This run uses the IHP SG13G2 PDK with a modified .lib file. The gates' delay, capacitance and power values were changed, so the results differ from those of the original IHP SG13G2. The other PDK files (.lef, .gds, wire RC) are unchanged.

$ cat src/rtl/mode_sel_multi.sv
// Push-button mode selector: debounces one async button, classifies presses as short
// (advance to the next mode, wrapping) or long (return to DEF_MODE), and drives index, one-hot and change strobe.
module mode_sel_multi #(
    parameter logic C_ON        = 1'b1,
    parameter int   NUM_MODES   = 4,
    parameter int   DEF_MODE    = 0,
    parameter int   DBNC_CYCLES = 500_000,
    parameter int   LONG_CYCLES = 25_000_000,
    localparam int  MODE_W      = (NUM_MODES > 1) ? $clog2(NUM_MODES) : 1
) (
    input  logic                 clk,
    input  logic                 rst,
    input  logic                 btn_in,
    output logic [MODE_W-1:0]    mode,
    output logic [NUM_MODES-1:0] mode_oh,
    output logic                 mode_chg,
    output logic                 long_act
);

    localparam int CNT_W = $clog2(LONG_CYCLES + 1);

    localparam logic [CNT_W-1:0]  DBNC_LAST = CNT_W'(DBNC_CYCLES - 1);
    localparam logic [CNT_W-1:0]  LONG_LAST = CNT_W'(LONG_CYCLES - 1);
    localparam logic [MODE_W-1:0] DEF_IDX   = MODE_W'(DEF_MODE);
    localparam logic [MODE_W-1:0] LAST_IDX  = MODE_W'(NUM_MODES - 1);

    localparam logic [2:0] S_IDLE     = 3'd0;
    localparam logic [2:0] S_DB_PRESS = 3'd1;
    localparam logic [2:0] S_PRESSED  = 3'd2;
    localparam logic [2:0] S_HELD     = 3'd3;
    localparam logic [2:0] S_DB_REL   = 3'd4;

    function automatic logic [MODE_W-1:0] next_mode(input logic [MODE_W-1:0] idx);
        next_mode = (idx == LAST_IDX) ? '0 : idx + MODE_W'(1);
    endfunction

    function automatic logic [NUM_MODES-1:0] one_hot(input logic [MODE_W-1:0] idx);
        one_hot = NUM_MODES'(1) << idx;
    endfunction

    logic             btn_p0;
    logic             btn_p1;
    logic             pr;
    logic [2:0]       state;
    logic [2:0]       state_nxt;
    logic [CNT_W-1:0] cnt;
    logic [CNT_W-1:0] cnt_nxt;
    logic [CNT_W-1:0] cnt_sat;
    logic             tag_long;
    logic             tag_nxt;
    logic             wr_en;
    logic [MODE_W-1:0] wr_val;

    // Stage p0/p1: two-flop synchroniser, reset to the released level
    always_ff @(posedge clk or negedge rst) begin
        if (!rst) begin
            btn_p0 <= ~C_ON;
            btn_p1 <= ~C_ON;
        end else begin
            btn_p0 <= btn_in;
            btn_p1 <= btn_p0;
        end
    end

    assign pr      = (btn_p1 == C_ON);
    assign cnt_sat = (cnt == '1) ? cnt : cnt + CNT_W'(1);

    always_comb begin
        state_nxt = state;
        cnt_nxt   = cnt_sat;
        tag_nxt   = tag_long;
        wr_en     = 1'b0;
        wr_val    = mode;
        case (state)
            S_IDLE: begin
                cnt_nxt = '0;
                if (pr) begin
                    state_nxt = S_DB_PRESS;
                    cnt_nxt   = CNT_W'(1);
                end
            end
            S_DB_PRESS: begin
                if (!pr) begin
                    state_nxt = S_IDLE;
                    cnt_nxt   = '0;
                end else if (cnt >= DBNC_LAST) begin
                    state_nxt = S_PRESSED;
                    cnt_nxt   = '0;
                    tag_nxt   = 1'b0;
                end
            end
            S_PRESSED: begin
                // Release is checked first so it wins a tie with the long threshold
                if (!pr) begin
                    state_nxt = S_DB_REL;
                    cnt_nxt   = CNT_W'(1);
                    tag_nxt   = 1'b0;
                end else if (cnt >= LONG_LAST) begin
                    state_nxt = S_HELD;
                    cnt_nxt   = '0;
                    wr_en     = 1'b1;
                    wr_val    = DEF_IDX;
                end
            end
            S_HELD: begin
                if (!pr) begin
                    state_nxt = S_DB_REL;
                    cnt_nxt   = CNT_W'(1);
                    tag_nxt   = 1'b1;
                end
            end
            S_DB_REL: begin
                if (pr) begin
                    state_nxt = tag_long ? S_HELD : S_PRESSED;
                    cnt_nxt   = '0;
                end else if (cnt >= DBNC_LAST) begin
                    state_nxt = S_IDLE;
                    cnt_nxt   = '0;
                    if (!tag_long) begin
                        wr_en  = 1'b1;
                        wr_val = next_mode(mode);
                    end
                end
            end
            default: begin
                state_nxt = S_IDLE;
                cnt_nxt   = '0;
            end
        endcase
    end

    always_ff @(posedge clk or negedge rst) begin
        if (!rst) begin
            state    <= S_IDLE;
            cnt      <= '0;
            tag_long <= 1'b0;
        end else begin
            state    <= state_nxt;
            cnt      <= cnt_nxt;
            tag_long <= tag_nxt;
        end
    end

    // Stage p2: mode, its one-hot copy and the change strobe update together
    always_ff @(posedge clk or negedge rst) begin
        if (!rst) begin
            mode     <= DEF_IDX;
            mode_oh  <= one_hot(DEF_IDX);
            mode_chg <= 1'b0;
        end else begin
            mode_chg <= wr_en && (wr_val != mode);
            if (wr_en) begin
                mode    <= wr_val;
                mode_oh <= one_hot(wr_val);
            end
        end
    end

    assign long_act = (state == S_HELD);

endmodule

$ cat config.mk
export PLATFORM = ihp-sg13g2
export DESIGN_NAME = mode_sel_multi
export DESIGN_NICKNAME = d
export VERILOG_FILES = /design/src/rtl/mode_sel_multi.sv
export SDC_FILE = /design/constraint.sdc
export NUM_CORES = 1
export LEC_CHECK = 0
export BUFFER_PORTS_ARGS = -buffer_cell sg13g2_buf_1
export CAP_MARGIN = 20
export CORE_ASPECT_RATIO = 1.2
export CORE_MARGIN = 20
export CORE_UTILIZATION = 60
export CTS_CLUSTER_DIAMETER = 30
export CTS_CLUSTER_SIZE = 6
export DETAILED_ROUTE_END_ITERATION = 6
export LIB_FILES = /design/modified/sg13g2_stdcell_typ_1p20V_25C.lib
export PLACE_DENSITY = 0.81
export SETUP_SLACK_MARGIN = 0.2
export SYNTH_ARGS = -nofsm -noshare
export SYNTH_HDL_FRONTEND = slang
export SYNTH_SLANG_ARGS = --single-unit
export TNS_END_PERCENT = 30
$ cat constraint.sdc
create_clock -name clk -period 2.2 [get_ports clk]
set_input_delay 0.44 -clock clk [delete_from_list [all_inputs] [get_ports clk]]
set_output_delay 0.44 -clock clk [all_outputs]
set_load 0.05 [all_outputs]
$ cat ihp-sg13g2_excerpts/config.mk
# From ihp-sg13g2/config.mk (excerpt)
# The design's config.mk overrides what is set with ?=.
export DONT_USE_CELLS += \
sg13g2_lgcp_1 \
sg13g2_sighold \
sg13g2_slgcp_1 \
sg13g2_dfrbp_2
export IO_PLACER_V ?= Metal2
export IO_PLACER_H ?= Metal3
export CORE_MARGIN ?= 17.5
export PLACE_DENSITY ?= 0.65
export MIN_ROUTING_LAYER    ?= Metal2
export MAX_ROUTING_LAYER    ?= Metal5
$ cat ihp-sg13g2_excerpts/tech.lef
# From ihp-sg13g2/lef/sg13g2_tech.lef (excerpt)
LAYER Metal2
  TYPE ROUTING ;
  DIRECTION VERTICAL ;
  PITCH 0.48 ;
  WIDTH 0.20 ;
END Metal2
LAYER Metal3
  TYPE ROUTING ;
  DIRECTION HORIZONTAL ;
  PITCH 0.42 ;
  WIDTH 0.20 ;
END Metal3
LAYER Metal4
  TYPE ROUTING ;
  DIRECTION VERTICAL ;
  PITCH 0.48 ;
  WIDTH 0.20 ;
END Metal4
LAYER Metal5
  TYPE ROUTING ;
  DIRECTION HORIZONTAL ;
  PITCH 0.42 ;
  WIDTH 0.20 ;
END Metal5
# From ihp-sg13g2/lef/sg13g2_stdcell.lef (excerpt)
SITE CoreSite
  CLASS CORE ;
  SIZE 0.48 BY 3.78 ;
END CoreSite
$ cat ihp-sg13g2_excerpts/setRC.tcl
# From ihp-sg13g2/setRC.tcl (excerpt)
# kohm/um and pF/um, for estimates until the routed wires are extracted.
set_layer_rc -layer Metal2 -resistance 2.53519E-03 -capacitance 1.69121E-04
set_layer_rc -layer Metal3 -resistance 1.54329E-03 -capacitance 1.82832E-04
set_layer_rc -layer Metal4 -resistance 6.31424E-04 -capacitance 1.66454E-04
set_layer_rc -layer Metal5 -resistance 6.84051E-04 -capacitance 8.57431E-05
set_wire_rc -signal -resistance 2.07259E-03 -capacitance 1.73072E-04
set_wire_rc -clock -resistance 2.48603E-03 -capacitance 1.44812E-04
$ cat ihp-sg13g2_excerpts/modified/cells.lib
/* modified .lib (not the original values) */
/* Excerpt of the modified library that the flow read. It holds, for a selection of cell families,
   the type with the most total area after synthesis (run 1). Some cells of the worst setup path
   after synthesis (run 1) are included. Delay tables are given for some arcs of that path, cut to
   the rows and columns near its slews and loads. Of an arc's conditions, only those that set its
   delay on the path are kept. Further tables are examples, with their first few index points only.
   Everything else is left out. */
/* /design/modified/sg13g2_stdcell_typ_1p20V_25C.lib (modified) */
library (sg13g2_stdcell_typ_1p20V_25C) {
  delay_model : table_lookup;
  capacitive_load_unit (1,pf);
  leakage_power_unit : "1pW";
  time_unit : "1ns";
  voltage_unit : "1V";
  input_threshold_pct_fall : 50;
  input_threshold_pct_rise : 50;
  nom_voltage : 1.2;
  output_threshold_pct_fall : 50;
  output_threshold_pct_rise : 50;
  slew_lower_threshold_pct_fall : 20;
  slew_lower_threshold_pct_rise : 20;
  slew_upper_threshold_pct_fall : 80;
  slew_upper_threshold_pct_rise : 80;
  power_lut_template (POWER_7x7ds1) {
    variable_1 : input_transition_time;
    variable_2 : total_output_net_capacitance;
  }
  lu_table_template (TIMING_DELAY_7x7ds1) {
    variable_1 : input_net_transition;
    variable_2 : total_output_net_capacitance;
  }
  power_lut_template (passive_POWER_7x1ds1) {
    variable_1 : input_transition_time;
  }
  cell (sg13g2_a21oi_1) {
    area : 9.072;
    cell_leakage_power : 146.531;
    pin (Y) {
      direction : "output";
      function : "!((A1*A2)+B1)";
      timing () {
        related_pin : "B1";
        timing_sense : negative_unate;
        timing_type : combinational;
        when : "(A1 * !A2)";
        cell_fall (TIMING_DELAY_7x7ds1) {
          index_1 ("0.0186, 0.0966");
          index_2 ("0.001, 0.0234");
          values ( \
            "0.0273812, 0.0914543", \
            "0.0541797, 0.148243" \
          );
        }
      }
      internal_power () {
        related_pin : "B1";
        rise_power (POWER_7x7ds1) {
          index_1 ("0.0186, 0.0966, 0.174");
          index_2 ("0.001, 0.0234, 0.039");
          values ( \
            "0.00277802, 0.0033323, 0.00328117", \
            "0.00270439, 0.00302401, 0.00308351", \
            "0.00289515, 0.00292918, 0.00300289" \
          );
        }
      }
    }
    pin (A1) {
      direction : "input";
      capacitance : 0.00421949;
      rise_capacitance : 0.00418029;
      fall_capacitance : 0.00425869;
    }
    pin (A2) {
      direction : "input";
      capacitance : 0.00426929;
      rise_capacitance : 0.00433415;
      fall_capacitance : 0.00420442;
    }
    pin (B1) {
      direction : "input";
      capacitance : 0.00402961;
      rise_capacitance : 0.00412832;
      fall_capacitance : 0.00393091;
    }
  }
  cell (sg13g2_and4_1) {
    area : 14.5152;
    cell_leakage_power : 208.115;
    pin (X) {
      direction : "output";
      function : "(A*B*C*D)";
      timing () {
        related_pin : "B";
        timing_sense : positive_unate;
        timing_type : combinational;
        cell_rise (TIMING_DELAY_7x7ds1) {
          index_1 ("0.0186, 0.0966");
          index_2 ("0.001, 0.0234");
          values ( \
            "0.160755, 0.265604", \
            "0.197878, 0.303087" \
          );
        }
      }
    }
    pin (A) {
      direction : "input";
      capacitance : 0.0031281;
      rise_capacitance : 0.00311045;
      fall_capacitance : 0.00314574;
    }
    pin (B) {
      direction : "input";
      capacitance : 0.00329444;
      rise_capacitance : 0.00333994;
      fall_capacitance : 0.00324893;
    }
    pin (C) {
      direction : "input";
      capacitance : 0.00328837;
      rise_capacitance : 0.00334616;
      fall_capacitance : 0.00323058;
    }
    pin (D) {
      direction : "input";
      capacitance : 0.00329888;
      rise_capacitance : 0.00336913;
      fall_capacitance : 0.00322861;
    }
  }
  cell (sg13g2_buf_2) {
    area : 9.072;
    cell_leakage_power : 225.116;
    pin (X) {
      direction : "output";
      function : "A";
    }
    pin (A) {
      direction : "input";
      capacitance : 0.00358839;
      rise_capacitance : 0.00364831;
      fall_capacitance : 0.00352846;
    }
  }
  cell (sg13g2_buf_4) {
    area : 14.5152;
    pin (X) {
      direction : "output";
      function : "A";
      timing () {
        related_pin : "A";
        timing_sense : positive_unate;
        timing_type : combinational;
        cell_rise (TIMING_DELAY_7x7ds1) {
          index_1 ("0.0186, 0.0966");
          index_2 ("0.001, 0.0936, 0.156");
          values ( \
            "0.0885784, 0.18309, 0.238117", \
            "0.140703, 0.236693, 0.291434" \
          );
        }
      }
    }
    pin (A) {
      direction : "input";
      capacitance : 0.00507195;
      rise_capacitance : 0.0052871;
      fall_capacitance : 0.0048568;
    }
  }
  cell (sg13g2_dfrbpq_1) {
    area : 48.9888;
    cell_leakage_power : 801.51;
    pin (Q) {
      direction : "output";
      function : "IQ";
      timing () {
        related_pin : "CLK";
        timing_sense : non_unate;
        timing_type : rising_edge;
        cell_rise (TIMING_DELAY_7x7ds1) {
          index_1 ("0.0186, 0.0966, 0.174");
          index_2 ("0.001, 0.0234");
          values ( \
            "0.15006, 0.212694", \
            "0.186128, 0.249314", \
            "0.21077, 0.27384" \
          );
        }
      }
    }
    pin (CLK) {
      direction : "input";
      capacitance : 0.00304665;
      rise_capacitance : 0.00326629;
      fall_capacitance : 0.0027904;
      internal_power () {
        rise_power (passive_POWER_7x1ds1) {
          index_1 ("0.0186, 0.0966, 0.174");
          values ( \
            "0.0104945, 0.0101275, 0.0101526" \
          );
        }
      }
    }
    pin (D) {
      direction : "input";
      capacitance : 0.00156158;
      rise_capacitance : 0.00155048;
      fall_capacitance : 0.00157269;
    }
    pin (RESET_B) {
      direction : "input";
      capacitance : 0.00559533;
      rise_capacitance : 0.00560625;
      fall_capacitance : 0.00558622;
    }
    ff (IQ,IQN) {
      clear : "RESET_B'";
      clocked_on : "CLK";
      next_state : "D";
    }
  }
  cell (sg13g2_inv_1) {
    area : 5.4432;
    cell_leakage_power : 105.215;
    pin (Y) {
      direction : "output";
      function : "!(A)";
      timing () {
        related_pin : "A";
        timing_sense : negative_unate;
        timing_type : combinational;
        cell_rise (TIMING_DELAY_7x7ds1) {
          index_1 ("0.0186, 0.0966, 0.174");
          index_2 ("0.001, 0.0234, 0.039");
          values ( \
            "0.0191252, 0.0789541, 0.119167", \
            "0.0370451, 0.118462, 0.160278", \
            "0.0459971, 0.149758, 0.19645" \
          );
        }
      }
    }
    pin (A) {
      direction : "input";
      capacitance : 0.00326889;
      rise_capacitance : 0.00332789;
      fall_capacitance : 0.00320991;
    }
  }
  cell (sg13g2_mux2_1) {
    area : 18.144;
    cell_leakage_power : 426.166;
    pin (X) {
      direction : "output";
      function : "(!S*A0)+(S*A1)";
      timing () {
        related_pin : "A0";
        timing_sense : positive_unate;
        timing_type : combinational;
        cell_rise (TIMING_DELAY_7x7ds1) {
          index_1 ("0.0186, 0.0966, 0.174");
          index_2 ("0.001, 0.0234");
          values ( \
            "0.0762072, 0.144328", \
            "0.110464, 0.178905", \
            "0.133775, 0.203078" \
          );
        }
      }
    }
    pin (A0) {
      direction : "input";
      capacitance : 0.0035591;
      rise_capacitance : 0.00361345;
      fall_capacitance : 0.00350474;
    }
    pin (A1) {
      direction : "input";
      capacitance : 0.0036923;
      rise_capacitance : 0.00374643;
      fall_capacitance : 0.00363817;
    }
    pin (S) {
      direction : "input";
      capacitance : 0.0064644;
      rise_capacitance : 0.00652364;
      fall_capacitance : 0.00640516;
    }
  }
  cell (sg13g2_nand2_1) {
    area : 7.2576;
    cell_leakage_power : 99.1196;
    pin (Y) {
      direction : "output";
      function : "!(A*B)";
    }
    pin (A) {
      direction : "input";
      capacitance : 0.00366513;
      rise_capacitance : 0.0037181;
      fall_capacitance : 0.00361216;
    }
    pin (B) {
      direction : "input";
      capacitance : 0.00378221;
      rise_capacitance : 0.00393196;
      fall_capacitance : 0.00363245;
    }
  }
  cell (sg13g2_nand2_2) {
    area : 10.8864;
    pin (Y) {
      direction : "output";
      function : "!(A*B)";
      timing () {
        related_pin : "B";
        timing_sense : negative_unate;
        timing_type : combinational;
        cell_fall (TIMING_DELAY_7x7ds1) {
          index_1 ("0.0186, 0.0966");
          index_2 ("0.001, 0.0468, 0.078");
          values ( \
            "0.034546, 0.137181, 0.205667", \
            "0.0590762, 0.175258, 0.244482" \
          );
        }
      }
    }
    pin (A) {
      direction : "input";
      capacitance : 0.00710136;
      rise_capacitance : 0.00721896;
      fall_capacitance : 0.00698377;
    }
    pin (B) {
      direction : "input";
      capacitance : 0.00725568;
      rise_capacitance : 0.00755943;
      fall_capacitance : 0.00695192;
    }
  }
  cell (sg13g2_nor3_1) {
    area : 9.072;
    cell_leakage_power : 82.7232;
    pin (Y) {
      direction : "output";
      function : "!(A+B+C)";
      timing () {
        related_pin : "A";
        timing_sense : negative_unate;
        timing_type : combinational;
        cell_fall (TIMING_DELAY_7x7ds1) {
          index_1 ("0.0966, 0.174, 0.3294");
          index_2 ("0.001, 0.0234");
          values ( \
            "0.0678566, 0.144524", \
            "0.0891038, 0.186053", \
            "0.118269, 0.249196" \
          );
        }
      }
    }
    pin (A) {
      direction : "input";
      capacitance : 0.0040046;
      rise_capacitance : 0.00395027;
      fall_capacitance : 0.00405892;
    }
    pin (B) {
      direction : "input";
      capacitance : 0.00401961;
      rise_capacitance : 0.00400682;
      fall_capacitance : 0.0040324;
    }
    pin (C) {
      direction : "input";
      capacitance : 0.00385535;
      rise_capacitance : 0.00395832;
      fall_capacitance : 0.00375238;
    }
  }
  cell (sg13g2_o21ai_1) {
    area : 9.072;
    cell_leakage_power : 200.091;
    pin (Y) {
      direction : "output";
      function : "!((A1+A2)*B1)";
      timing () {
        related_pin : "A1";
        timing_sense : negative_unate;
        timing_type : combinational;
        cell_rise (TIMING_DELAY_7x7ds1) {
          index_1 ("0.0186, 0.0966, 0.174");
          index_2 ("0.001, 0.0234");
          values ( \
            "0.0868939, 0.290715", \
            "0.123953, 0.332842", \
            "0.148049, 0.368895" \
          );
        }
      }
    }
    pin (A1) {
      direction : "input";
      capacitance : 0.00343898;
      rise_capacitance : 0.00353346;
      fall_capacitance : 0.0033445;
    }
    pin (A2) {
      direction : "input";
      capacitance : 0.00340741;
      rise_capacitance : 0.00359809;
      fall_capacitance : 0.00321673;
    }
    pin (B1) {
      direction : "input";
      capacitance : 0.00327382;
      rise_capacitance : 0.00336561;
      fall_capacitance : 0.00318203;
    }
  }
  cell (sg13g2_or2_1) {
    area : 9.072;
    cell_leakage_power : 176.938;
    pin (X) {
      direction : "output";
      function : "(A+B)";
      timing () {
        related_pin : "A";
        timing_sense : positive_unate;
        timing_type : combinational;
        cell_rise (TIMING_DELAY_7x7ds1) {
          index_1 ("0.0186, 0.0966, 0.174");
          index_2 ("0.001, 0.0234, 0.039");
          values ( \
            "0.0501664, 0.108883, 0.147539", \
            "0.0832421, 0.142425, 0.181127", \
            "0.104572, 0.164529, 0.203195" \
          );
        }
      }
    }
    pin (A) {
      direction : "input";
      capacitance : 0.00330813;
      rise_capacitance : 0.00329546;
      fall_capacitance : 0.00332077;
    }
    pin (B) {
      direction : "input";
      capacitance : 0.00307814;
      rise_capacitance : 0.00314761;
      fall_capacitance : 0.00300866;
    }
  }
  cell (sg13g2_xor2_1) {
    area : 14.5152;
    cell_leakage_power : 210.691;
    pin (X) {
      direction : "output";
      function : "(A^B)";
      timing () {
        related_pin : "A";
        timing_sense : non_unate;
        timing_type : combinational;
        cell_rise (TIMING_DELAY_7x7ds1) {
          index_1 ("0.0186, 0.0966");
          index_2 ("0.001, 0.0234");
          values ( \
            "0.0857403, 0.278374", \
            "0.127516, 0.3267" \
          );
        }
      }
      internal_power () {
        related_pin : "B";
        rise_power (POWER_7x7ds1) {
          index_1 ("0.0186, 0.0966, 0.174");
          index_2 ("0.001, 0.0234, 0.039");
          values ( \
            "0.00987066, 0.00928905, 0.00898837", \
            "0.00890266, 0.00882555, 0.00863127", \
            "0.00868646, 0.00871588, 0.0085733" \
          );
        }
      }
    }
    pin (A) {
      direction : "input";
      capacitance : 0.00718159;
      rise_capacitance : 0.00726706;
      fall_capacitance : 0.0070961;
    }
    pin (B) {
      direction : "input";
      capacitance : 0.00641951;
      rise_capacitance : 0.00652096;
      fall_capacitance : 0.00631806;
    }
  }
}
Results with the modified .lib:
=== The excerpt's cells in the synthesized netlist (run 1) ===
{| class="wikitable"
|+ Cells by type
! library cell !! count !! area (um2)
|-
| dfrbpq_1 || 38 || 1,861.6
|-
| a21oi_1 || 25 || 226.8
|-
| xor2_1 || 9 || 130.6
|-
| o21ai_1 || 13 || 117.9
|-
| nand2_1 || 16 || 116.1
|-
| nor3_1 || 12 || 108.9
|-
| and4_1 || 7 || 101.6
|-
| inv_1 || 12 || 65.3
|-
| or2_1 || 5 || 45.4
|-
| buf_2 || 4 || 36.3
|-
| mux2_1 || 1 || 18.1
|-
| buf_4 || 1 || 14.5
|-
| nand2_2 || 1 || 10.9
|-
| other types (15) || 76 || 820.1
|-
| all cells || 220 || 3,674.2
|}

=== Worst setup path after synthesis (run 1), arc by arc ===
Ideal clock, no wire load.

* Kind: register -> register
* Launch clock arrival: 0.0000 ns

{| class="wikitable"
|+ Arcs
! library cell !! arc !! transitions !! slew at the input (ns) !! load (pF) !! cell delay (ns)
|-
| dfrbpq_1 || CLK -> Q || rise -> rise || 0.0000 || 0.0177 || 0.1880
|-
| and4_1 || B -> X || rise -> rise || 0.0779 || 0.0053 || 0.2091
|-
| buf_4 || A -> X || rise -> rise || 0.0607 || 0.0295 || 0.1461
|-
| nand2_2 || B -> Y || rise -> fall || 0.0595 || 0.0105 || 0.0701
|-
| a221oi_1 || B2 -> Y || fall -> rise || 0.0592 || 0.0150 || 0.3049
|-
| nor3_1 || A -> Y || rise -> fall || 0.3131 || 0.0116 || 0.1754
|-
| a21oi_2 || B1 -> Y || fall -> rise || 0.1219 || 0.0448 || 0.2669
|-
| buf_8 || A -> X || rise -> rise || 0.2635 || 0.0448 || 0.1965
|-
| a21oi_1 || B1 -> Y || rise -> fall || 0.0573 || 0.0016 || 0.0427
|}

* Arrival time: 1.5996 ns
* Data required time: 2.0733 ns
* Path slack: 0.4737 ns

Results with the modified .lib:
==> reports/metrics.yaml, run 1 <==
routing:
  first_iter_violations: 156
  route.antenna.remaining_nets: 0
  drt-total-wl_microns: 5964
  wl_per_cell_microns: 23.67
  firstDrtPassIters: 4
  vias: 1752
  avgViaCountPerCell: 6.952
  remaining_drc_errors: 0
placement:
  place.gp.congestion: 0.4712
  dp_cells: 237
  dp_slack_ns: 0.1974
  hpwlAfterDp_microns: 4577
  io_buffers: 10
  place_area_sq_um: 3769
worst_setup_path:
  worst_r2r_path_depth: 6
  crit_path_max_fanout: 8
  crit_arrival_ns: 2.07
  worstPathCellList: "and4_1, nand3_1, or4_1, or2_1, buf_1, a21oi_1"
  cp-end-kind: "flop"
  cpPeakStageDelay_ns: 0.35
  start_kind: "flop"
  path_class: "reg2reg"
  cp.required_ns: 2.39
  slowest_stage: "and4_1"
timing:
  min_period_ns: 1.880
  tightest_slew_ns: 0.3628
  grt_setup_unrepaired: "false"
  slew_headroom_pct: 85.53
  timing.final.hold_violations: 0
  fmax_mhz: 532.0
  finClkSkew_ns: 0.006548
  fin_ws_ns: 0.3204
  slew_viol_final: 0
  fin_crit_sh_pct: 85.44
  setup_viol: 0
  drv_fanout: 0
  fin_tns_setup_ns: 0
final_layout:
  layout-drive-gt1-share_pct: 7.143
  diodes: 0
  n_fill_cell: 259
  instances_no_fill: 252
  multi_input_area_sq_um: 1687
  fin_area_sq_um: 3957
  syn_to_final_growth_pct: 7.704
  fin_nets: 255
  seq_area_sq_um: 1862
logic_synthesis:
  yosysSeqAreaShare_pct: 50.67
  synth-warning-count: 1
  synth_top_flop_cell: "dfrbpq_1"
  synthCells: 220
  synth_top_cells_by_count: "38 x dfrbpq_1, 25 x a21oi_1, 16 x nand2_1"
  netlist_area_sq_um: 3674
  ys_ff_latch: 38
  synth.top_cell.area_share_pct: 50.67
  netlist_top_cells_area: "dfrbpq_1 51%, a21oi_1 6.2%, xor2_1 3.6%"
  syn_nets: 223
  synth_top_area_cell: "dfrbpq_1"
  synth_cell_types: 28
  syn_area_per_cell_sq_um: 16.70
  yosysMostFrequentCell: "dfrbpq_1"
run:
  drv_cap: 0
power:
  leakagePower_nw: 125.3
  powerDensity_nw_per_um2: 327.6
  ir_drop_mv: 3.713
  p_total_mw: 1.296
grt:
  first_global_vias: 1587
  grt_overflow: 0
  grt_pass1_wl_microns: 9640
  grt_max_degree: 9
  antenna_found_initial: 0
  grt.total_usage_pct: 6.184
clocking:
  clock_latency_ns: 0.31
  cts_tree: "built"
  htreeDepth: 3
  clock_sinks: 38
  clkTransAtPathRegs_ns: 0.05
  cts_buffers: 9
  clock_path_buffers: 2
  clock-root-buffer: "buf_4"
die:
  io_pins: 11
  die_h_microns: 125.7
  die_area_sq_um: 14010
  start_util_pct: 65.15
  rows: 21
  die_width_microns: 111.4
  nWellTaps: 0
  core_area_sq_um: 5639
min_path:
  hp-class: "reg2reg"
  hold_depth: 0
run_status:
  status: "finished clean"
-- power by group --
part           internal, mW  switching (mW)
Clock                 0.184           0.165
Sequential            0.891         0.00784
Combinational        0.0172          0.0316
-- timing repair --
action | CTS | global route
gates resized for setup | 0 | 3
hold buffers | 0 | 0
setup endpoints to repair | 4 | 18
pin swaps | 1 | 1
setup buffers | 0 | 4
-- final timing paths --
path                                  start                      to  slack [ns]
hold reg to reg            btn_p0$_DFF_PN0_        btn_p1$_DFF_PN0_        0.19
max in group asynchronous               rst  mode_oh[0]$_DFFE_PN1P_        1.26
setup / recovery           cnt[0]$_DFF_PN0_       cnt[13]$_DFF_PN0_        0.32
setup reg to reg           cnt[0]$_DFF_PN0_       cnt[13]$_DFF_PN0_        0.32
min in group asynchronous               rst    tag_long$_DFFE_PN0P_        0.54
hold / removal             btn_p0$_DFF_PN0_        btn_p1$_DFF_PN0_        0.19
-- final cells by class --
cell class	count	area share [%]
inverters	12	1.651
repair buffers	27	5.089
clock inverters	2	0.2751
flip-flops and latches	38	47.04
clock buffers	9	3.301
multi-input cells	164	42.64
-- placed cells by master, fill, tap and decap left out, types with 10 or more instances in the layout --
cell type	n
a21oi_1	25
and2_1	11
buf_1	24
dfrbpq_1	38
inv_1	14
nand2_1	16
nand3_1	10
nor2_1	12
nor3_1	12
o21ai_1	13
-- registers in the layout (all words and copies together), names as in the netlist --
signal and cells:
mode_oh 4, state 3, cnt 25, tag_long 1, mode 2, mode_chg 1, btn_p0 1, btn_p1 1
-- critical path: cells and delay by family, from the launching register on --
family / cells / cell delay (ns)
AND/OR/NAND/NOR: 4 / 1.16
flip-flops: 1 / 0.24
buffers and inverters: 1 / 0.24
AO/OA/AOI/OAI: 1 / 0.13
-- metrics by stage --
| step | hold slack [ns] | util (%) |
|---|---|---|
| 2_1_floorplan | 0.1765 | - |
| 3_3_place_gp | 0.1773 | 66.83 |
| 3_5_place_dp | 0.1791 | 66.83 |
| 4_1_cts | 0.1934 | 69.34 |
| 5_1_grt | 0.1942 | 70.17 |
| 6_report | 0.1896 | 70.17 |
-- cells by family after synthesis --
group,Yosys count,share of synthesized area [%]
and+or+nand+nor,95,24.20
AOI/OAI and AO/OA,53,14.91
DFF,38,50.67
buffers and inverters,18,3.802
xor gates and xnor gates,15,5.926
muxes,1,0.4938
-- layer usage --
metal / vias to the layer above / wire [microns] / global-route usage [%]
Metal5: - / 0 / 0
Metal4: 0 / 476 / 0.2068
Metal3: 93 / 2360 / 8.043
Metal2: 773 / 3127 / 17.82
Metal1: 886 / - / -
Power figures use the tool's default switching activity.
==> run 2, diff against run 1 <==
--- a/config.mk
+++ b/config.mk
@@ -9,12 +9,12 @@
 export CAP_MARGIN = 20
 export CORE_ASPECT_RATIO = 1.2
 export CORE_MARGIN = 20
-export CORE_UTILIZATION = 60
+export CORE_UTILIZATION = 54
 export CTS_CLUSTER_DIAMETER = 30
 export CTS_CLUSTER_SIZE = 6
 export DETAILED_ROUTE_END_ITERATION = 6
 export LIB_FILES = /design/modified/sg13g2_stdcell_typ_1p20V_25C.lib
-export PLACE_DENSITY = 0.81
+export PLACE_DENSITY = 0.77
 export SETUP_SLACK_MARGIN = 0.2
 export SYNTH_ARGS = -nofsm -noshare
 export SYNTH_HDL_FRONTEND = slang
==> constraint.sdc (replaced) <==
create_clock -name clk -period 1.6 [get_ports clk]
set_input_delay 0.32 -clock clk [delete_from_list [all_inputs] [get_ports clk]]
set_output_delay 0.32 -clock clk [all_outputs]
set_load 0.05 [all_outputs]
Results with the modified .lib:
==> reports/metrics.yaml, run 2 (synthesis gave the netlist of run 1 again) <==
final_layout:
  seq_area_sq_um: 1882
  final_cell_mix: "72 x buf_1, 27 x dfrbpq_1, 16 x buf_2, 15 x nand2_1"
  largest-register: "cnt"
  largest_reg_flops: 25
  multi_input_area_sq_um: 1791
  instances_no_fill: 316
  final_common_cell: "buf_1"
  diodes: 0
  reg_top3: "cnt (25), mode_oh (4), state (3)"
  fin_nets: 315
  layout-drive-gt1-share_pct: 20.57
  n_fill_cell: 286
  syn_to_final_growth_pct: 25.68
  final_core_util_pct: 70.93
worst_setup_path:
  cpPeakStageDelay_ns: 0.21
  path_buf_inv: 3
  crit_arrival_ns: 1.86
  crit_path_max_fanout: 3
  cp.required_ns: 1.77
  slowest_stage: "nor4_2"
  worstPathCellList: "nor4_2, and2_1, a221oi_1, buf_2, nor3_2, buf_1, buf_1, a221oi_1, o21ai_1"
  cp-end-kind: "flop"
  start_kind: "flop"
  path_class: "reg2reg"
  critical-path-top-delay-family: "simple AND/OR/NAND/NOR gates"
timing:
  drv_fanout: 0
  fin_ws_ns: -0.08575
  slew_viol_final: 0
  slew_headroom_pct: 87.99
  hold_slack_ns: 0.1008
  setup_viol: 21
  tightest_slew_ns: 0.3011
  timing.final.hold_violations: 0
  grt_setup_unrepaired: "true"
  fin_crit_sh_pct: 105.4
  finClkSkew_ns: 0.008461
  fmax_mhz: 593.2
  min_period_ns: 1.686
die:
  die_h_microns: 130.4
  die_width_microns: 115.3
  die_area_sq_um: 15030
  rows: 23
  core_area_sq_um: 6510
  nWellTaps: 0
  start_util_pct: 56.44
  io_pins: 11
clocking:
  htreeDepth: 3
  cts_tree: "built"
  clock_sinks: 38
  clkTransAtPathRegs_ns: 0.05
  clock-root-buffer: "buf_4"
  cts_buffers: 9
  clock_latency_ns: 0.31
  clock_path_buffers: 2
min_path:
  hp-class: "in2reg"
run_status:
  status: "finished, violations left"
  violations: "negative setup slack"
routing:
  metal3WireLength_microns: 2602
  route.antenna.remaining_nets: 0
  wl_metal2_microns: 3734
  vias: 1909
  drt-total-wl_microns: 6581
  firstDrtPassIters: 4
  remaining_drc_errors: 0
  dr_wl_metal4_microns: 244
  avgViaCountPerCell: 6.041
  first_iter_violations: 92
  wl_per_cell_microns: 20.83
placement:
  hpwlAfterDp_microns: 4726
  io_buffers: 10
  dp_cells: 284
  place.gp.congestion: 0.4814
  dp_slack_ns: -0.09403
grt:
  grt_max_degree: 9
  antenna_found_initial: 0
  grt_overflow: 0
  grt.total_usage_pct: 5.949
  grt_pass1_wl_microns: 10270
  first_global_vias: 1823
run:
  drv_cap: 0
power:
  ir_drop_mv: 3.423
  powerDensity_nw_per_um2: 401.8
  leakagePower_nw: 150.8
  p_total_mw: 1.856
## run 2: timing repair
item,in CTS,in global routing
setup endpoints to repair,37,37
setup buffers,8,9
pin swaps,14,28
hold buffers,0,0
hold endpoints to repair,0,0
gates resized for setup,18,24
## run 2: layer usage
| metal | up-vias | global-route usage (%) | share of wire (%) |
|---|---|---|---|
| Metal1 | 1010 | - | - |
| Metal2 | 852 | 16.39 | 57 |
| Metal3 | 47 | 8.473 | 40 |
| Metal4 | 0 | 0 | 3.7 |
| Metal5 | - | 0 | 0 |
## run 2: cell type report
cell class,count,area share (%)
clock inverters,2,0.2358
clock buffers,13,3.458
multi-input cells,164,38.78
flip-flops and latches,38,40.75
repair buffers,87,15.36
inverters,12,1.415
## run 2: worst paths after layout
path | startpoint | end | slack [ns] | depth (start not counted)
min in group asynchronous | rst | cnt[1]$_DFF_PN0_ | 0.35 | 1
worst min-delay path | btn_in | btn_p0$_DFF_PN0_ | 0.10 | 1
max in group asynchronous | rst | cnt[19]$_DFF_PN0_ | 0.77 | 3
worst max register to register | cnt[11]$_DFF_PN0_ | cnt[0]$_DFF_PN0_ | -0.09 | 9
worst min register to register | btn_p0$_DFF_PN0_ | btn_p1$_DFF_PN0_ | 0.18 | 0
worst max-delay path | cnt[11]$_DFF_PN0_ | cnt[0]$_DFF_PN0_ | -0.09 | 9
## run 2: power breakdown
group | internal, mW | switching, mW
Sequential | 1.23 | 0.00795
Combinational | 0.0440 | 0.0576
Clock | 0.287 | 0.231
Total | 1.56 | 0.296
## run 2: through the flow
stage	setup TNS (ns)	cell area (sq um)
2_1_floorplan	-0.8636	3696
3_3_place_gp	-0.3849	4144
3_5_place_dp	-1.261	4144
4_1_cts	-0.8267	4454
5_1_grt	-3.337	4618
6_report	-0.8956	4618
==> run 3, diff against run 2 <==
--- a/config.mk
+++ b/config.mk
@@ -9,12 +9,12 @@
 export CAP_MARGIN = 20
 export CORE_ASPECT_RATIO = 1.2
 export CORE_MARGIN = 20
-export CORE_UTILIZATION = 54
+export CORE_UTILIZATION = 60
 export CTS_CLUSTER_DIAMETER = 30
 export CTS_CLUSTER_SIZE = 6
 export DETAILED_ROUTE_END_ITERATION = 6
 export LIB_FILES = /design/modified/sg13g2_stdcell_typ_1p20V_25C.lib
-export PLACE_DENSITY = 0.77
+export PLACE_DENSITY = 0.81
 export SETUP_SLACK_MARGIN = 0.2
 export SYNTH_ARGS = -nofsm -noshare
 export SYNTH_HDL_FRONTEND = slang
==> constraint.sdc (replaced) <==
create_clock -name clk -period 1.63 [get_ports clk]
set_input_delay 0.326 -clock clk [delete_from_list [all_inputs] [get_ports clk]]
set_output_delay 0.326 -clock clk [all_outputs]
set_load 0.05 [all_outputs]
Results with the modified .lib:
==> reports/metrics.yaml, run 3 (synthesis gave the netlist of run 1 again) <==
grt:
  grt_overflow: 0
  grt_pass1_wl_microns: 11330
  grt.total_usage_pct: 7.265
  first_global_vias: 1866
  antenna_found_initial: 0
  grt_max_degree: 9
timing:
  timing.final.hold_violations: 0
  setup_viol: 18
  fmax_mhz: 591.1
  min_period_ns: 1.692
  finClkSkew_ns: 0.01327
  tightest_slew_ns: 0.3778
  drv_fanout: 0
  slew_viol_final: 0
  fin_ws_ns: -0.06174
  slew_headroom_pct: 84.93
  fin_crit_sh_pct: 103.8
  grt_setup_unrepaired: "true"
final_layout:
  largest-register: "cnt"
  layout-drive-gt1-share_pct: 19.59
  fin_area_sq_um: 4463
  largest_reg_flops: 25
  final_common_cell: "buf_1"
  syn_to_final_growth_pct: 21.48
  final_cell_mix: "56 x buf_1, 24 x dfrbpq_1, 23 x a21oi_1, 15 x nand2_1"
  final_core_util_pct: 79.15
  fin_nets: 295
  diodes: 0
  reg_top3: "cnt (25), mode_oh (4), state (3)"
clocking:
  cts_buffers: 9
  clock_sinks: 38
  htreeDepth: 3
  clkTransAtPathRegs_ns: 0.06
  clock_path_buffers: 2
  cts_tree: "built"
  ctsHoldBuffers: 0
  clock-root-buffer: "buf_4"
  clock_latency_ns: 0.32
power:
  ir_drop_mv: 3.149
  p_int_mw: 1.521
  p_sw_mw: 0.3026
  sw_frac_of_total_pct: 16.59
  leakagePower_nw: 111.7
  powerDensity_nw_per_um2: 408.7
  pwr-share-comb_pct: 4.6
  p_seq_share_pct: 66.6
  p_total_mw: 1.824
  clockPowerShare_pct: 28.7
routing:
  remaining_drc_errors: 0
  first_iter_violations: 206
  firstDrtPassIters: 4
  wl_metal2_microns: 4002
  drt-total-wl_microns: 7490
  vias: 2035
  route.antenna.remaining_nets: 0
  wl_per_cell_microns: 25.30
  avgViaCountPerCell: 6.875
  metal3WireLength_microns: 2713
  dr_wl_metal4_microns: 746
worst_setup_path:
  crit_arrival_ns: 1.88
  cp-end-kind: "flop"
  path_class: "reg2reg"
  crit_path_max_fanout: 7
  cp.required_ns: 1.82
  start_kind: "flop"
min_path:
  hp-class: "in2reg"
die:
  die_area_sq_um: 14010
  die_h_microns: 125.7
  io_pins: 11
  core_area_sq_um: 5639
  rows: 21
  nWellTaps: 0
  die_width_microns: 111.4
  start_util_pct: 65.15
placement:
  hpwlAfterDp_microns: 5228
  io_buffers: 10
  place.gp.congestion: 0.4664
  place_area_sq_um: 4035
run:
  drv_cap: 0
run_status:
  violations: "negative setup slack"
  status: "finished, violations left"
## run 3: cell types whose count changed in the layout (fill, tap and decap cells not counted), sizes merged
cell | previous run | this run
buf | 100 | 80
## run 3: power groups by stage
| stage | Sequential, mW | Combinational, mW | Clock (mW) |
|---|---|---|---|
| after floorplan | 1.23 | 0.0453 | 0 |
| after global placement | 1.23 | 0.0742 | 0 |
| after detailed placement | 1.23 | 0.0786 | 0 |
| after CTS | 1.21 | 0.0829 | 0.531 |
| after global routing | 1.21 | 0.0902 | 0.568 |
| final | 1.22 | 0.0848 | 0.524 |
## run 3: worst paths after layout
check	endpoint	from	depth (start not counted)	slack [ns]
min in group asynchronous	cnt[16]$_DFF_PN0_	rst	1	0.34
worst max-delay path	cnt[15]$_DFF_PN0_	cnt[2]$_DFF_PN0_	7	-0.06
worst max register to register	cnt[15]$_DFF_PN0_	cnt[2]$_DFF_PN0_	7	-0.06
worst min register to register	btn_p1$_DFF_PN0_	btn_p0$_DFF_PN0_	0	0.20
max in group asynchronous	mode_oh[1]$_DFFE_PN0P_	rst	3	0.80
worst min-delay path	btn_p0$_DFF_PN0_	btn_in	1	0.10
## run 3: critical path, cell delays in order (launching register included)
cell	delay, ns
dfrbpq_1	0.19
and4_2	0.30
nand3_1	0.24
a21oi_2	0.19
o21ai_1	0.21
a21oi_2	0.17
buf_4	0.20
a21oi_1	0.07
## run 3: layer usage
| metal | GRT usage [%] | up-vias | part of all wire, % |
|---|---|---|---|
| Metal3 | 9.487 | 123 | 36 |
| Metal2 | 21.03 | 940 | 53 |
| Metal5 | 0 | - | 0.37 |
| Metal4 | 0.1034 | 3 | 10 |
| Metal1 | - | 969 | - |
## run 3: per-stage QoR
stage,cells,setup WS (ns),hold slack [ns],TNS [ns]
6_report,296,-0.06174,0.1015,-0.7246
5_1_grt,296,-0.1466,0.07936,-3.042
4_1_cts,291,0.02916,0.09100,0
3_5_place_dp,268,-0.08033,0.1856,-1.265
3_3_place_gp,268,-0.06810,0.1790,-0.1535
2_1_floorplan,220,-0.04310,0.1765,-0.4718
## run 3: area by class of cell
type | count | area, sq um
Clock buffer | 13 | 159.7
Clock inverter | 2 | 10.89
Fill cell | 222 | 1176
Inverter | 12 | 65.32
Multi-Input combinational cell | 164 | 1771
Sequential cell | 38 | 1887
Timing Repair Buffer | 67 | 569.7
## run 3: what timing repair did
| action | 4_1_cts | 5_1_grt |
|---|---|---|
| pin swaps | 12 | 9 |
| gates cloned | 0 | 0 |
| gates resized for setup | 26 | 13 |
| endpoints found under the setup margin | 37 | 37 |
| setup buffers | 8 | 5 |
